This run uses the ASAP7 PDK with modified .lib files. The gates' delay, capacitance and power values were changed, so the results differ from those of the original ASAP7. The other PDK files (.lef, .gds, wire RC) are unchanged.

### config.mk
export PLATFORM = asap7
export DESIGN_NAME = gcd_job_arbiter
export DESIGN_NICKNAME = d
export VERILOG_FILES = /design/src/rtl/gcd_pkg.sv /design/src/rtl/gcd_rr_arbiter.sv /design/src/rtl/gcd_job_arbiter.sv
export SDC_FILE = /design/constraint.sdc
export NUM_CORES = 1
export LEC_CHECK = 0
export BUFFER_PORTS_ARGS = -buffer_cell BUFx2_ASAP7_75t_R
export CAP_MARGIN = 20
export CORE_MARGIN = 1
export CORE_UTILIZATION = 53
export CORNER = WC
export DETAILED_ROUTE_END_ITERATION = 10
export HOLD_SLACK_MARGIN = 5.0
export PLACE_DENSITY = 0.83
export RECOVER_POWER = 25
export REMOVE_ABC_BUFFERS = 1
export SYNTH_ARGS = -nofsm -noshare
export SYNTH_HDL_FRONTEND = slang
export SYNTH_SLANG_ARGS = --single-unit
export TNS_END_PERCENT = 1
export WC_NLDM_LIB_FILES = /design/modified/asap7sc7p5t_AO_RVT_SS_nldm_211120.lib /design/modified/asap7sc7p5t_INVBUF_RVT_SS_nldm_220122.lib /design/modified/asap7sc7p5t_OA_RVT_SS_nldm_211120.lib /design/modified/asap7sc7p5t_SIMPLE_RVT_SS_nldm_211120.lib /design/modified/asap7sc7p5t_SEQ_RVT_SS_nldm_220123.lib
### constraint.sdc
# times in ps, capacitances in fF
create_clock -name clk -period 1210 [get_ports clk]
set_input_delay 242 -clock clk [delete_from_list [all_inputs] [get_ports clk]]
set_output_delay 242 -clock clk [all_outputs]
set_load 0.5 [all_outputs]
### src/rtl/gcd_pkg.sv
// Shared types and defaults for the GCD job arbiter and its round-robin helper.
package gcd_pkg;

  localparam int unsigned GCD_W           = 16;
  localparam int unsigned GCD_TIMEOUT_DEF = 1024;

  typedef enum logic [2:0] {
    StIdle,
    StLoadA,
    StLoadB,
    StRun,
    StResp,
    StClear
  } gcd_state_e;

endpackage

### src/rtl/gcd_rr_arbiter.sv
// Combinational round-robin search: first valid requester after ptr, wrapping modulo N.
module gcd_rr_arbiter #(
  parameter int unsigned N   = 4,
  parameter int unsigned IDW = 2
) (
  input  logic [N-1:0]   valid,
  input  logic [IDW-1:0] ptr,
  output logic [N-1:0]   grant,
  output logic [IDW-1:0] idx,
  output logic           any
);

  logic [IDW-1:0] hi_idx;
  logic [IDW-1:0] lo_idx;
  logic           hi_found;

  // Downward scan leaves the lowest index in each half; the half above ptr has priority.
  always_comb begin
    hi_idx   = '0;
    lo_idx   = '0;
    hi_found = 1'b0;
    for (int i = N - 1; i >= 0; i--) begin
      if (valid[i]) begin
        if (IDW'(i) > ptr) begin
          hi_idx   = IDW'(i);
          hi_found = 1'b1;
        end else begin
          lo_idx = IDW'(i);
        end
      end
    end
  end

  assign any   = |valid;
  assign idx   = hi_found ? hi_idx : lo_idx;
  assign grant = any ? (N'(1) << idx) : '0;

endmodule

### src/rtl/gcd_job_arbiter.sv
// Shares one subtractive GCD engine among N requesters; bypasses zero operands,
// aborts on timeout and clears the engine after every engine job.
module gcd_job_arbiter
  import gcd_pkg::*;
#(
  parameter int unsigned N       = 4,
  parameter int unsigned W       = GCD_W,
  parameter int unsigned IDW     = (N > 1) ? $clog2(N) : 1,
  parameter int unsigned TIMEOUT = GCD_TIMEOUT_DEF
) (
  input  logic           clk,
  input  logic           rst,
  input  logic [N-1:0]   req_valid,
  output logic [N-1:0]   req_ready,
  input  logic [N*W-1:0] req_a,
  input  logic [N*W-1:0] req_b,
  output logic           rsp_valid,
  input  logic           rsp_ready,
  output logic [W-1:0]   rsp_data,
  output logic [IDW-1:0] rsp_id,
  output logic           rsp_err,
  output logic           eng_start,
  output logic [W-1:0]   eng_data,
  output logic           eng_clr,
  input  logic           eng_done,
  input  logic [W-1:0]   eng_result,
  output logic           busy
);

  localparam int unsigned CW = $clog2(TIMEOUT);

  gcd_state_e     state_q, state_d;
  logic [IDW-1:0] ptr_q;
  logic [W-1:0]   a_q, b_q;
  logic [CW-1:0]  cnt_q;
  logic           eng_used_q;
  logic [W-1:0]   rsp_data_q;
  logic [IDW-1:0] rsp_id_q;
  logic           rsp_err_q;

  logic [N-1:0]   grant;
  logic [IDW-1:0] gidx;
  logic           any;
  logic [W-1:0]   a_sel, b_sel;
  logic           accept, zero_op, timeout_hit;

  gcd_rr_arbiter #(
    .N   (N),
    .IDW (IDW)
  ) u_rr (
    .valid (req_valid),
    .ptr   (ptr_q),
    .grant (grant),
    .idx   (gidx),
    .any   (any)
  );

  always_comb begin
    a_sel = '0;
    b_sel = '0;
    for (int i = 0; i < N; i++) begin
      if (grant[i]) begin
        a_sel = req_a[i*W +: W];
        b_sel = req_b[i*W +: W];
      end
    end
  end

  assign accept      = (state_q == StIdle) && any;
  assign zero_op     = (a_sel == '0) || (b_sel == '0);
  assign timeout_hit = (cnt_q == CW'(TIMEOUT - 1));

  always_ff @(posedge clk or posedge rst) begin
    if (rst) begin
      state_q <= StIdle;
    end else begin
      state_q <= state_d;
    end
  end

  always_comb begin
    state_d   = state_q;
    req_ready = '0;
    eng_start = 1'b0;
    eng_data  = '0;
    unique case (state_q)
      StIdle: begin
        req_ready = grant;
        if (any) state_d = zero_op ? StResp : StLoadA;
      end
      StLoadA: begin
        eng_start = 1'b1;
        eng_data  = a_q;
        state_d   = StLoadB;
      end
      StLoadB: begin
        eng_data = b_q;
        state_d  = StRun;
      end
      StRun: begin
        eng_data = b_q;
        if (eng_done || timeout_hit) state_d = StResp;
      end
      StResp: begin
        if (rsp_ready) state_d = eng_used_q ? StClear : StIdle;
      end
      StClear: state_d = StIdle;
      default: state_d = StIdle;
    endcase
  end

  always_ff @(posedge clk or posedge rst) begin
    if (rst) begin
      ptr_q      <= IDW'(N - 1);
      a_q        <= '0;
      b_q        <= '0;
      cnt_q      <= '0;
      eng_used_q <= 1'b0;
      rsp_data_q <= '0;
      rsp_id_q   <= '0;
      rsp_err_q  <= 1'b0;
    end else begin
      if (accept) begin
        a_q        <= a_sel;
        b_q        <= b_sel;
        ptr_q      <= gidx;
        rsp_id_q   <= gidx;
        rsp_err_q  <= 1'b0;
        eng_used_q <= !zero_op;
        if (zero_op) rsp_data_q <= a_sel | b_sel;
      end
      if (state_q == StLoadB) cnt_q <= '0;
      if (state_q == StRun) begin
        cnt_q <= cnt_q + 1'b1;
        // Done takes priority over a coincident timeout.
        if (eng_done) begin
          rsp_data_q <= eng_result;
          rsp_err_q  <= 1'b0;
        end else if (timeout_hit) begin
          rsp_data_q <= '0;
          rsp_err_q  <= 1'b1;
        end
      end
    end
  end

  assign rsp_valid = (state_q == StResp);
  assign rsp_data  = rsp_data_q;
  assign rsp_id    = rsp_id_q;
  assign rsp_err   = rsp_err_q;
  assign busy      = (state_q != StIdle);
  // The engine is held cleared for the whole of reset as well as after each job.
  assign eng_clr   = rst | (state_q == StClear);

endmodule

### asap7_excerpts/config.mk
# Excerpt of asap7/config.mk
# A value set with ?= is a default, which the design's own settings replace.
export DONT_USE_CELLS          = *x1p*_ASAP7* *xp*_ASAP7*
export DONT_USE_CELLS          += SDF* ICG*
export MIN_ROUTING_LAYER       ?= M2
export MIN_CLK_ROUTING_LAYER   ?= M4
export MAX_ROUTING_LAYER       ?= M7
### asap7_excerpts/tech.lef
# Excerpt of asap7/lef/asap7_tech_1x_201209.lef
LAYER M1
  TYPE ROUTING ;
  DIRECTION VERTICAL ;
  PITCH 0.036 ;
  WIDTH 0.018 ;
END M1
LAYER M2
  TYPE ROUTING ;
  DIRECTION HORIZONTAL ;
  WIDTH 0.018 ;
  PITCH 0.045 0.036 ;
END M2
LAYER M3
  TYPE ROUTING ;
  DIRECTION VERTICAL ;
  PITCH 0.036 ;
  WIDTH 0.018 ;
END M3
LAYER M4
  TYPE ROUTING ;
  DIRECTION HORIZONTAL ;
  PITCH 0.048 ;
  WIDTH 0.024 ;
END M4
LAYER M5
  TYPE ROUTING ;
  DIRECTION VERTICAL ;
  PITCH 0.048 ;
  WIDTH 0.024 ;
END M5
LAYER M6
  TYPE ROUTING ;
  DIRECTION HORIZONTAL ;
  PITCH 0.064 ;
  WIDTH 0.032 ;
END M6
LAYER M7
  TYPE ROUTING ;
  DIRECTION VERTICAL ;
  PITCH 0.064 ;
  WIDTH 0.032 ;
  TYPE ROUTING ;
  DIRECTION VERTICAL ;
END M7
# Excerpt of asap7/lef/asap7sc7p5t_28_R_1x_220121a.lef
SITE asap7sc7p5t
  CLASS CORE ;
  SIZE 0.054 BY 0.270 ;
END asap7sc7p5t
### asap7_excerpts/setRC.tcl
# Excerpt of asap7/setRC.tcl
# kohm/um and fF/um, for estimates until the routed wires are extracted.
set_layer_rc -layer M2 -resistance 4.62311E-02 -capacitance 1.84542E-01
set_layer_rc -layer M3 -resistance 3.63251E-02 -capacitance 1.53955E-01
set_layer_rc -layer M4 -resistance 2.03083E-02 -capacitance 1.89434E-01
set_layer_rc -layer M5 -resistance 1.93005E-02 -capacitance 1.71593E-01
set_layer_rc -layer M6 -resistance 1.18619E-02 -capacitance 1.76146E-01
set_layer_rc -layer M7 -resistance 1.25311E-02 -capacitance 1.47030E-01
set_wire_rc -signal -resistance 3.23151E-02 -capacitance 1.73323E-01
set_wire_rc -clock -resistance 5.13971E-02 -capacitance 1.44549E-01
### asap7_excerpts/modified/cells.lib
/* Modified .lib (not the original ASAP7 values) */
/* Excerpt of the modified library that the flow read. It holds, for a selection of cell families,
   the type with the most instances after synthesis. It also covers part of the worst setup path
   after layout. Delay tables are given for some arcs of that path, cut to the rows and columns near
   its slews and loads. Further tables are examples, with their first few index points only. All
   files have the units and conditions of the first. Everything else is left out. */
/* /design/modified/asap7sc7p5t_AO_RVT_SS_nldm_211120.lib (modified) */
library (asap7sc7p5t_AO_RVT_SS_nldm_211120) {
  delay_model : table_lookup;
  capacitive_load_unit (1,ff);
  leakage_power_unit : "1pW";
  time_unit : "1ps";
  voltage_unit : "1V";
  input_threshold_pct_fall : 50;
  input_threshold_pct_rise : 50;
  nom_voltage : 0.63;
  output_threshold_pct_fall : 50;
  output_threshold_pct_rise : 50;
  slew_lower_threshold_pct_fall : 10;
  slew_lower_threshold_pct_rise : 10;
  slew_upper_threshold_pct_fall : 90;
  slew_upper_threshold_pct_rise : 90;
  lu_table_template (delay_template_7x7_x1) {
    variable_1 : input_net_transition;
    variable_2 : total_output_net_capacitance;
  }
  power_lut_template (power_template_7x7_x1) {
    variable_1 : input_transition_time;
    variable_2 : total_output_net_capacitance;
  }
  cell (AOI21x1_ASAP7_75t_R) {
    area : 0.11664;
    leakage_power () {
      value : 1447.02;
    }
    pin (Y) {
      direction : output;
      function : "(!A1 * !B) + (!A2 * !B)";
      max_capacitance : 23.04;
      timing () {
        related_pin : "A2";
        timing_sense : negative_unate;
        timing_type : combinational;
        cell_rise (delay_template_7x7_x1) {
          index_1 ("80, 160");
          index_2 ("2.88, 5.76");
          values ( \
            "46.445, 66.3129", \
            "58.2718, 82.5245" \
          );
        }
      }
      internal_power () {
        related_pin : "B";
        when : "(!A1 * !A2)";
        rise_power (power_template_7x7_x1) {
          index_1 ("5, 10, 20");
          index_2 ("0.36, 0.72, 1.44");
          values ( \
            "0.174567, 0.176705, 0.178784", \
            "0.171559, 0.172692, 0.175635", \
            "0.168087, 0.169203, 0.170503" \
          );
        }
      }
    }
    pin (A1) {
      direction : input;
      capacitance : 0.792677;
      rise_capacitance : 0.786024;
      fall_capacitance : 0.792677;
    }
    pin (A2) {
      direction : input;
      capacitance : 0.681721;
      rise_capacitance : 0.681721;
      fall_capacitance : 0.679989;
    }
    pin (B) {
      direction : input;
      capacitance : 0.821089;
      rise_capacitance : 0.821089;
      fall_capacitance : 0.819465;
    }
  }
}
/* /design/modified/asap7sc7p5t_INVBUF_RVT_SS_nldm_220122.lib (modified) */
library (asap7sc7p5t_INVBUF_RVT_SS_nldm_211120) {
  lu_table_template (delay_template_7x7_x1) {
    variable_1 : input_net_transition;
    variable_2 : total_output_net_capacitance;
  }
  power_lut_template (power_template_7x7_x1) {
    variable_1 : input_transition_time;
    variable_2 : total_output_net_capacitance;
  }
  cell (BUFx2_ASAP7_75t_R) {
    area : 0.0729;
    leakage_power () {
      value : 1621.87;
    }
    pin (Y) {
      direction : output;
      function : "A";
      max_capacitance : 92.16;
      timing () {
        related_pin : "A";
        timing_sense : positive_unate;
        timing_type : combinational;
        cell_fall (delay_template_7x7_x1) {
          index_1 ("40, 80");
          index_2 ("1.44, 2.88");
          values ( \
            "45.1878, 50.4494", \
            "57.7273, 63.3376" \
          );
        }
      }
    }
    pin (A) {
      direction : input;
      capacitance : 0.379875;
      rise_capacitance : 0.379875;
      fall_capacitance : 0.379781;
    }
  }
  cell (INVx1_ASAP7_75t_R) {
    area : 0.04374;
    leakage_power () {
      value : 714.23;
    }
    pin (Y) {
      direction : output;
      function : "!A";
      max_capacitance : 46.08;
      timing () {
        related_pin : "A";
        timing_sense : negative_unate;
        timing_type : combinational;
        cell_fall (delay_template_7x7_x1) {
          index_1 ("80, 160");
          index_2 ("0.72, 1.44, 2.88");
          values ( \
            "40.6973, 54.1882, 73.9667", \
            "55.0724, 73.7013, 100.955" \
          );
        }
      }
      internal_power () {
        related_pin : "A";
        rise_power (power_template_7x7_x1) {
          index_1 ("5, 10");
          index_2 ("0.72, 1.44, 2.88");
          values ( \
            "0.0910845, 0.0924906, 0.0934902", \
            "0.0884807, 0.0904849, 0.0916632" \
          );
        }
      }
    }
    pin (A) {
      direction : input;
      capacitance : 0.555615;
      rise_capacitance : 0.555615;
      fall_capacitance : 0.554988;
    }
  }
}
/* /design/modified/asap7sc7p5t_OA_RVT_SS_nldm_211120.lib (modified) */
library (asap7sc7p5t_OA_RVT_SS_nldm_211120) {
  lu_table_template (delay_template_7x7_x1) {
    variable_1 : input_net_transition;
    variable_2 : total_output_net_capacitance;
  }
  cell (OA21x2_ASAP7_75t_R) {
    area : 0.10206;
    leakage_power () {
      value : 1771.93;
    }
    pin (Y) {
      direction : output;
      function : "(A1 * B) + (A2 * B)";
      max_capacitance : 92.16;
      timing () {
        related_pin : "A1";
        timing_sense : positive_unate;
        timing_type : combinational;
        cell_rise (delay_template_7x7_x1) {
          index_1 ("5, 10");
          index_2 ("1.44, 2.88");
          values ( \
            "42.2762, 50.3993", \
            "44.4198, 52.554" \
          );
        }
      }
    }
    pin (A1) {
      direction : input;
      capacitance : 0.528395;
      rise_capacitance : 0.523581;
      fall_capacitance : 0.528395;
    }
    pin (A2) {
      direction : input;
      capacitance : 0.559212;
      rise_capacitance : 0.559212;
      fall_capacitance : 0.558409;
    }
    pin (B) {
      direction : input;
      capacitance : 0.547556;
      rise_capacitance : 0.547556;
      fall_capacitance : 0.541313;
    }
  }
}
/* /design/modified/asap7sc7p5t_SIMPLE_RVT_SS_nldm_211120.lib (modified) */
library (asap7sc7p5t_SIMPLE_RVT_SS_nldm_211120) {
  lu_table_template (delay_template_7x7_x1) {
    variable_1 : input_net_transition;
    variable_2 : total_output_net_capacitance;
  }
  cell (AND2x2_ASAP7_75t_R) {
    area : 0.08748;
    leakage_power () {
      value : 1851.94;
    }
    pin (Y) {
      direction : output;
      function : "(A * B)";
      max_capacitance : 92.16;
      timing () {
        related_pin : "A";
        timing_sense : positive_unate;
        timing_type : combinational;
        cell_rise (delay_template_7x7_x1) {
          index_1 ("5, 10, 20");
          index_2 ("1.44, 2.88, 5.76");
          values ( \
            "30.0315, 36.0531, 46.6591", \
            "31.5449, 37.5635, 48.1769", \
            "34.325, 40.3249, 50.935" \
          );
        }
      }
    }
    pin (A) {
      direction : input;
      capacitance : 0.366947;
      rise_capacitance : 0.366947;
      fall_capacitance : 0.358466;
    }
    pin (B) {
      direction : input;
      capacitance : 0.402118;
      rise_capacitance : 0.401708;
      fall_capacitance : 0.402118;
    }
  }
  cell (NAND2x1_ASAP7_75t_R) {
    area : 0.08748;
    leakage_power () {
      value : 581.343;
    }
    pin (Y) {
      direction : output;
      function : "(!A) + (!B)";
      max_capacitance : 46.08;
      timing () {
        related_pin : "A";
        timing_sense : negative_unate;
        timing_type : combinational;
        cell_rise (delay_template_7x7_x1) {
          index_1 ("5, 10, 20");
          index_2 ("0.72, 1.44");
          values ( \
            "15.851, 20.8772", \
            "17.5921, 22.6614", \
            "21.3383, 26.3768" \
          );
        }
      }
    }
    pin (A) {
      direction : input;
      capacitance : 0.693674;
      rise_capacitance : 0.693674;
      fall_capacitance : 0.669315;
    }
    pin (B) {
      direction : input;
      capacitance : 0.693333;
      rise_capacitance : 0.693264;
      fall_capacitance : 0.693333;
    }
  }
  cell (NOR2x1_ASAP7_75t_R) {
    area : 0.08748;
    leakage_power () {
      value : 1203.75;
    }
    pin (Y) {
      direction : output;
      function : "(!A * !B)";
      max_capacitance : 46.08;
      timing () {
        related_pin : "B";
        timing_sense : negative_unate;
        timing_type : combinational;
        cell_fall (delay_template_7x7_x1) {
          index_1 ("80, 160, 320");
          index_2 ("0.72, 1.44, 2.88");
          values ( \
            "46.5828, 58.8186, 77.4459", \
            "64.1926, 80.8824, 107.132", \
            "89.7548, 112.4, 148.679" \
          );
        }
      }
    }
    pin (A) {
      direction : input;
      capacitance : 0.930803;
      rise_capacitance : 0.903961;
      fall_capacitance : 0.930803;
    }
    pin (B) {
      direction : input;
      capacitance : 0.946097;
      rise_capacitance : 0.946097;
      fall_capacitance : 0.944392;
    }
  }
  cell (OR2x2_ASAP7_75t_R) {
    area : 0.08748;
    leakage_power () {
      value : 1631.13;
    }
    pin (Y) {
      direction : output;
      function : "(A) + (B)";
      max_capacitance : 92.16;
      timing () {
        related_pin : "B";
        timing_sense : positive_unate;
        timing_type : combinational;
        cell_rise (delay_template_7x7_x1) {
          index_1 ("80, 160, 320");
          index_2 ("11.52, 23.04");
          values ( \
            "103.868, 150.251", \
            "123.124, 169.697", \
            "150.768, 197.613" \
          );
        }
      }
    }
    pin (A) {
      direction : input;
      capacitance : 0.482495;
      rise_capacitance : 0.473936;
      fall_capacitance : 0.482495;
    }
    pin (B) {
      direction : input;
      capacitance : 0.496557;
      rise_capacitance : 0.496557;
      fall_capacitance : 0.495531;
    }
  }
  cell (TIEHIx1_ASAP7_75t_R) {
    area : 0.04374;
    leakage_power () {
      value : 0.620686;
    }
    pin (H) {
      direction : output;
      function : "1";
    }
  }
  cell (XNOR2x2_ASAP7_75t_R) {
    area : 0.16038;
    leakage_power () {
      value : 1738.38;
    }
    pin (Y) {
      direction : output;
      function : "(A * B) + (!A * !B)";
      max_capacitance : 92.16;
      timing () {
        related_pin : "A";
        timing_sense : positive_unate;
        timing_type : combinational;
        when : "B";
        cell_rise (delay_template_7x7_x1) {
          index_1 ("5, 10");
          index_2 ("1.44, 2.88, 5.76");
          values ( \
            "38.0266, 45.0444, 57.1699", \
            "39.6047, 46.625, 58.7517" \
          );
        }
      }
    }
    pin (A) {
      direction : input;
      capacitance : 0.857081;
      rise_capacitance : 0.856308;
      fall_capacitance : 0.857081;
    }
    pin (B) {
      direction : input;
      capacitance : 0.815851;
      rise_capacitance : 0.815851;
      fall_capacitance : 0.734966;
    }
  }
}
/* /design/modified/asap7sc7p5t_SEQ_RVT_SS_nldm_220123.lib (modified) */
library (asap7sc7p5t_SEQ_RVT_SS_nldm_220123) {
  lu_table_template (delay_template_7x7) {
    variable_1 : input_net_transition;
    variable_2 : total_output_net_capacitance;
  }
  power_lut_template (passive_power_template_7x1) {
    variable_1 : input_transition_time;
  }
  cell (DFFASRHQNx1_ASAP7_75t_R) {
    area : 0.37908;
    leakage_power () {
      value : 2402.63;
    }
    pin (QN) {
      direction : output;
      function : "IQN";
      max_capacitance : 46.08;
      timing () {
        related_pin : "CLK";
        timing_sense : non_unate;
        timing_type : rising_edge;
        cell_rise (delay_template_7x7) {
          index_1 ("20, 40");
          index_2 ("2.88, 5.76");
          values ( \
            "171.35, 208.615", \
            "182.905, 220.183" \
          );
        }
      }
    }
    pin (CLK) {
      direction : input;
      capacitance : 0.420963;
      rise_capacitance : 0.420963;
      fall_capacitance : 0.420394;
      internal_power () {
        when : "(!D * !RESETN * !SETN * !QN)";
        rise_power (passive_power_template_7x1) {
          index_1 ("5, 10");
          values ( \
            "0.280194, 0.278119" \
          );
        }
      }
    }
    pin (D) {
      direction : input;
      capacitance : 0.511977;
      rise_capacitance : 0.511977;
      fall_capacitance : 0.506042;
    }
    pin (RESETN) {
      direction : input;
      capacitance : 0.682904;
      rise_capacitance : 0.682904;
      fall_capacitance : 0.680034;
    }
    pin (SETN) {
      direction : input;
      capacitance : 0.995618;
      rise_capacitance : 0.995618;
      fall_capacitance : 0.995123;
    }
    ff (IQN,IQNN) {
      clear : "!SETN";
      clocked_on : "CLK";
      next_state : "!D";
      preset : "!RESETN";
    }
  }
}
The following results are with the modified .lib, not the original.
==> Yosys cells after proc, flatten, opt, wreduce, memory -nomap -nowiden <==
Cells that the tools add are included.
{ "op_classes": {"addsub": 1, "shifts": 1, "mux": 49, "reduce_logical": 12, "bitwise": 2, "eq_ne": 9, "n_lt_le_gt_ge": 3} }
{ "ops": {"columns": ["cell", "count"], "rows": [
  ["16-bit 2-to-1 mux", 13],
  ["16-bit logical NOT", 2],
  ["16-bit case mux with 2 select lines", 1],
  ["2-bit 2-to-1 mux", 14],
  ["10-bit 2-to-1 mux", 2],
  ["16-bit OR", 1],
  ["3-bit 2-to-1 mux", 5],
  ["3-bit case mux with 5 select lines", 1],
  ["1-bit 2-to-1 mux", 11],
  ["10-bit by 1-bit adder with 10-bit output (second input constant)", 1],
  ["10-bit == test (second input constant)", 1],
  ["4-bit 2-to-1 mux", 2],
  ["3-bit by 2-bit == test with 1-bit output (second input constant)", 2],
  ["3-bit == test (second input constant)", 2],
  ["2-bit greater-than comparator (first input constant)", 2],
  ["2-bit != test (second input constant)", 2],
  ["4-bit OR reduction", 1],
  ["1-bit by 2-bit left shift with 4-bit output (first input constant)", 1],
  ["3-bit by 1-bit == test with 1-bit output (second input constant)", 1],
  ["3-bit logical NOT", 1],
  ["3-bit AND reduction", 1],
  ["3-bit nonzero test", 1],
  ["1-bit by 2-bit greater-than comparator with 1-bit output (first input constant)", 1],
  ["1-bit logical OR", 2],
  ["6 further kinds", 6]
]} }
{ "totals": {"register_bits": 67, "out_inout_bits": 43, "wordCells": 86, "in_bits": 152} }

==> Depth between registers and ports, before layout <==
{ "logic_depth": {"depth_word": 22, "mapped_depth": 15, "depth_no_buf": 9} }

==> Hierarchy <==
From an unflattened synthesis, not the netlist that was laid out.
{ "unflattened": {"cells_unflattened": 702, "hier_area_um2": 83.616} }
{ "modules_own_cells": {"columns": ["mod", "area_each_um2", "n_inst", "cells_per_inst", "seq_area_each_um2"], "rows": [
  ["gcd_job_arbiter", 80.277, 1, 671, 25.398],
  ["gcd_rr_arbiter", 3.339, 1, 31, 0.000]
]} }

==> Worst setup path before layout <==
OpenSTA, ideal clock, no wires.
{ "synth_timing": {"path_type": "input port to output port", "from": "input port rst", "to": "output port eng_clr", "path_slack_ps": 163.3, "path_stages": 2, "path_buffers": 0, "t_required_ps": 968.0, "arrival_ps": 804.7, "path_cell_list": "INVx1 NAND2x1"} }
{ "synth_via": {"elab_chain_cells": 1} }
{ "synth_rtl": {"columns": ["item", "line", "source"], "rows": [
  ["from (decl)", "gcd_job_arbiter.sv:12", "input logic rst,"],
  ["1-bit OR", "gcd_job_arbiter.sv:153", "assign eng_clr = rst | (state_q == StClear);"],
  ["to (decl)", "gcd_job_arbiter.sv:24", "output logic eng_clr,"]
]} }
Every way passes these cells.

==> Final worst setup path <==
{ "layout_timing": {"from": "register ptr_q[1]", "to": "output port req_ready[3]"} }
{ "layout_via": {"elab_chain_cells": 12} }
{ "layout_rtl": {"columns": ["item", "line", "source"], "rows": [
  ["from (decl)", "gcd_job_arbiter.sv:33", "logic [IDW-1:0] ptr_q;"],
  ["from (signal assigned)", "gcd_job_arbiter.sv:114", "ptr_q <= IDW'(N - 1);"],
  ["from (signal assigned)", "gcd_job_arbiter.sv:126", "ptr_q <= gidx;"],
  ["2-bit greater-than comparator", "gcd_rr_arbiter.sv:24", "if (IDW'(i) > ptr) begin"],
  ["2-bit 2-to-1 mux", "gcd_rr_arbiter.sv:24", null],
  ["2-bit 2-to-1 mux", "gcd_rr_arbiter.sv:23", "if (valid[i]) begin"],
  ["2-bit 2-to-1 mux", "gcd_rr_arbiter.sv:24", null],
  ["2-bit 2-to-1 mux", "gcd_rr_arbiter.sv:23", null],
  ["2-bit 2-to-1 mux", "gcd_rr_arbiter.sv:24", null],
  ["2-bit 2-to-1 mux (2 in a row)", "gcd_rr_arbiter.sv:23", null],
  ["2-bit 2-to-1 mux *", "gcd_rr_arbiter.sv:35", "assign idx = hi_found ? hi_idx : lo_idx;"],
  ["1-bit by 2-bit left shift with 4-bit output *", "gcd_rr_arbiter.sv:36", "assign grant = any ? (N'(1) << idx) : '0;"],
  ["4-bit 2-to-1 mux *", "gcd_rr_arbiter.sv:36", null],
  ["4-bit 2-to-1 mux *", "gcd_job_arbiter.sv:86", "unique case (state_q)"],
  ["to (decl)", "gcd_job_arbiter.sv:14", "output logic [N-1:0] req_ready,"]
]} }
Every way passes the cells marked *; elsewhere a longest branch is shown, timed or not.

==> Use of the excerpt's cells after synthesis <==
{ "synth_cell_usage": {"columns": ["lib_cell", "count", "total_area_um2"], "rows": [
  ["INVx1", 96, 4.199],
  ["DFFASRHQNx1", 67, 25.398],
  ["NAND2x1", 45, 3.937],
  ["BUFx2", 45, 3.280],
  ["AOI21x1", 36, 4.199],
  ["AND2x2", 31, 2.712],
  ["OR2x2", 29, 2.537],
  ["OA21x2", 22, 2.245],
  ["NOR2x1", 8, 0.700],
  ["XNOR2x2", 1, 0.160],
  ["TIEHIx1", 1, 0.044],
  ["types not in the excerpt (27)", 247, 29.904],
  ["all cells", 628, 79.315]
]} }

==> Worst setup path after layout, arc by arc <==
Loads are pin plus wire capacitance. Wire resistance can move a delay away from a plain table lookup.
{ "layout_path_start": {"path_type": "flip-flop to output port", "launch_clock_arrival_ps": 100.0} }
{ "layout_arcs": {"columns": ["lib_cell", "pins", "edges", "wire_delay_in_ps", "in_slew_ps", "fanout", "load_fF", "cell_delay_ps"], "rows": [
  ["DFFASRHQNx1", "CLK->QN", "rise->rise", 0.0, 35.8, 6, 4.67, 203.3],
  ["INVx1", "A->Y", "rise->fall", 0.5, 149.5, 1, 0.42, 45.7],
  ["AO221x1", "C->Y", "fall->fall", 0.0, 54.1, 22, 12.22, 115.6],
  ["AOI21x1", "A2->Y", "fall->rise", 0.6, 140.5, 4, 3.48, 60.2],
  ["OR2x2", "B->Y", "rise->rise", 0.2, 81.6, 23, 17.72, 127.1],
  ["NOR2x1", "B->Y", "rise->fall", 2.4, 176.0, 1, 0.44, 60.1],
  ["BUFx2", "A->Y", "fall->fall", 0.0, 62.8, 1, 0.74, 49.7]
]} }
{ "layout_capture": {"arrival_ps": 765.4, "t_required_ps": 968.0, "path_slack_ps": 202.6} }

The following results are with the modified .lib, not the original.
==> impl_metrics.ini <==
[routing]
via_count = 6870
postRouteAntennaNets = 0
drt_first_iter_violations = 180
viasPerCell = 7.403
drcViolationCount = 0
wl_per_cell_um = 2.200
wl_um = 2042
dr.pass1.iters = 4

[layout]
multi_input_area_sq_um = 42.08
n_fill_cell = 847
drive_gt1_frac = 0.3771
syn2layout_area_growth_pct = 19.08
final_net_count = 985
regArea_sq_um = 25.40
num_antenna_cells = 0

[power]
power_uw = 379.5
peakVddDrop_mv = 1.280
powerDensity_nw_per_um2 = 4018
leakage_nw = 701.9

[synthesis]
yosysWarnings = 1
yosys.area.top_type_share = 0.3202
netlist.top_cell.by_area = DFFASRHQNx1
synth_area_sq_um = 79.32
seq_area_frac_synth = 0.3202
yosys-top-cells-area = DFFASRHQNx1, AOI21x1, INVx1
ys_ff_latch = 67
avgSynthCellArea_sq_um = 0.1263
syn_inst = 628
synth.distinct_cells = 38

[outcome]
violations = slew limit
status = finished, violations left

[timing]
worst_pin_slew_ps = 528.3
skew_ps = 6.150
fin_crit_sh = 0.8325
setup_viol = 0
hold_violations = 0
drv_slew = 69
slew_headroom = -0.6510
period_needed_ps = 1007
rsz0062_at_grt = false
fmax_ghz = 0.9927
finalSetupTns_ps = 0

[global_routing]
grt_max_degree = 69
first_global_vias = 6308
grt_pass1_wl_um = 3087
grt_usage = 0.1226
grt_overflow = 0

[run]
drv_cap = 0

[floorplan]
start_util = 0.5349
core.rowCount = 45
die-area_sq_um = 202.6
dieWidth_um = 14.23
pin_count = 195
dieHeight_um = 14.23
core_region_area_sq_um = 148.3

[placed_design]
portBuffers = 194
gp_congestion = 0.5908
dpl.hpwl_um = 1547

[hold_path]
min_from = rsp_id[0]
min_path_type = reg2reg

[setup_path]
r2r_cells = 9
crit_path_start = ptr_q[1]
startpoint_type = flip-flop
end_kind = output port
critPathRequiredTime_ps = 968
reg2reg_from = ptr_q[1]
reg2reg_slack_ps = 230
crit_end = req_ready[3]
arrival_ps = 765
critPathKind = reg2out
reg2reg_to = rsp_data[5]
path_max_fanout = 23

[clocking]
tritoncts.num_buffers = 9
cts_setup_buffers = 0
ctsResizeCount = 0
path_clk_slew_ps = 36
tritoncts = done
cts-root-buf = BUFx4
h-tree-depth = 3
ctsHoldBuffers = 0
cts_sinks = 67
clk_latency_ps = 100
clock_path_buffers = 2
registers in the layout (all words and copies together), names as in the netlist:
register    cells
rsp_data       16
rsp_err         1
b_q            16
rsp_id          2
eng_used_q      1
a_q            16
ptr_q           2
state_q         3
cnt_q          10
stage by stage:
step	setup slack (ps)	instances	utilization	hold WS [ps]	cell area, sq um
floorplan	163.3	619	-	122.1	74.61
global placement	181.6	912	0.6254	126.4	92.73
detailed placement	167.4	912	0.6254	129.5	92.73
CTS	208.1	928	0.6375	129.6	94.52
global route	173.1	928	0.6370	132.0	94.45
finish	202.6	928	0.6370	128.2	94.45
final cells by class:
cell class                 instances  share of cell area
clock inverter                     2            0.001235
clock buffer                      14             0.01775
tie                               67             0.03103
sequential                        67              0.2689
timing repair buffer             203              0.1629
inverter                          96             0.04492
multi-input combinational        389              0.4455
tap                               90             0.02779
worst min path at each step:
| stage | slack (ps) | cells past startpoint | end |
|---|---|---|---|
| after detailed placement | 129 | 1 | rsp_id[0] |
| final | 128 | 1 | rsp_id[0] |
| after floorplan | 122 | 1 | rsp_id[0] |
| after global routing | 132 | 1 | rsp_id[0] |
| after global placement | 126 | 1 | rsp_id[0] |
| after CTS | 130 | 1 | rsp_id[0] |
report_power, final:
group | internal [mW] | switching [mW]
sequential | 0.113 | 0.0159
clock | 0.0156 | 0.0171
combinational | 0.103 | 0.114
critical path, stage by stage, from the launching register on:
cell	delay (ps)
DFFASRHQNx1	203
INVx1	46
AO221x1	116
AOI21x1	60
OR2x2	127
NOR2x1	60
BUFx2	50
per-layer routing:
layer,GRT usage,vias up,wire [um]
M5,0.04704,0,123
M2,0.2788,3542,657
M6,0,0,0
M3,0.2286,670,935
M7,0,-,0
M1,-,2524,-
M4,0.05012,134,325
cell usage after synthesis (all sizes together):
master	instances
NOR3	1
OAI21	12
OA21	22
DFFASRHQN	67
OR5	2
OA211	4
OR2	29
AND4	11
AOI22	14
OA22	2
XNOR2	1
AOI211	1
AO221	21
NAND3	1
OAI22	17
OR4	6
TIEHI	1
BUF	75
AND2	33
NAND2	45
OA31	1
AOI21	36
AO33	1
NOR2	9
INV	96
AND3	25
AO22	17
OR3	12
AO32	33
AO21	30
AOI221	3
cell usage in the layout, fill, tap and decap left out, drive strengths merged, types with 25 or more instances in the layout:
cell       instances
OR2               29
DFFASRHQN         67
INV               98
AO32              33
AO21              30
NAND2             45
AND3              25
TIEHI             67
AOI21             36
AND2              33
BUF              217
logic make-up after synthesis:
family | synth area share
AO/OA/AOI/OAI | 0.3285
XOR/XNOR | 0.002022
buffers and inverters | 0.1487
flip-flops | 0.3202
other | 0.0005515
AND/OR/NAND/NOR | 0.2000
(Power assumes the default switching activity.)
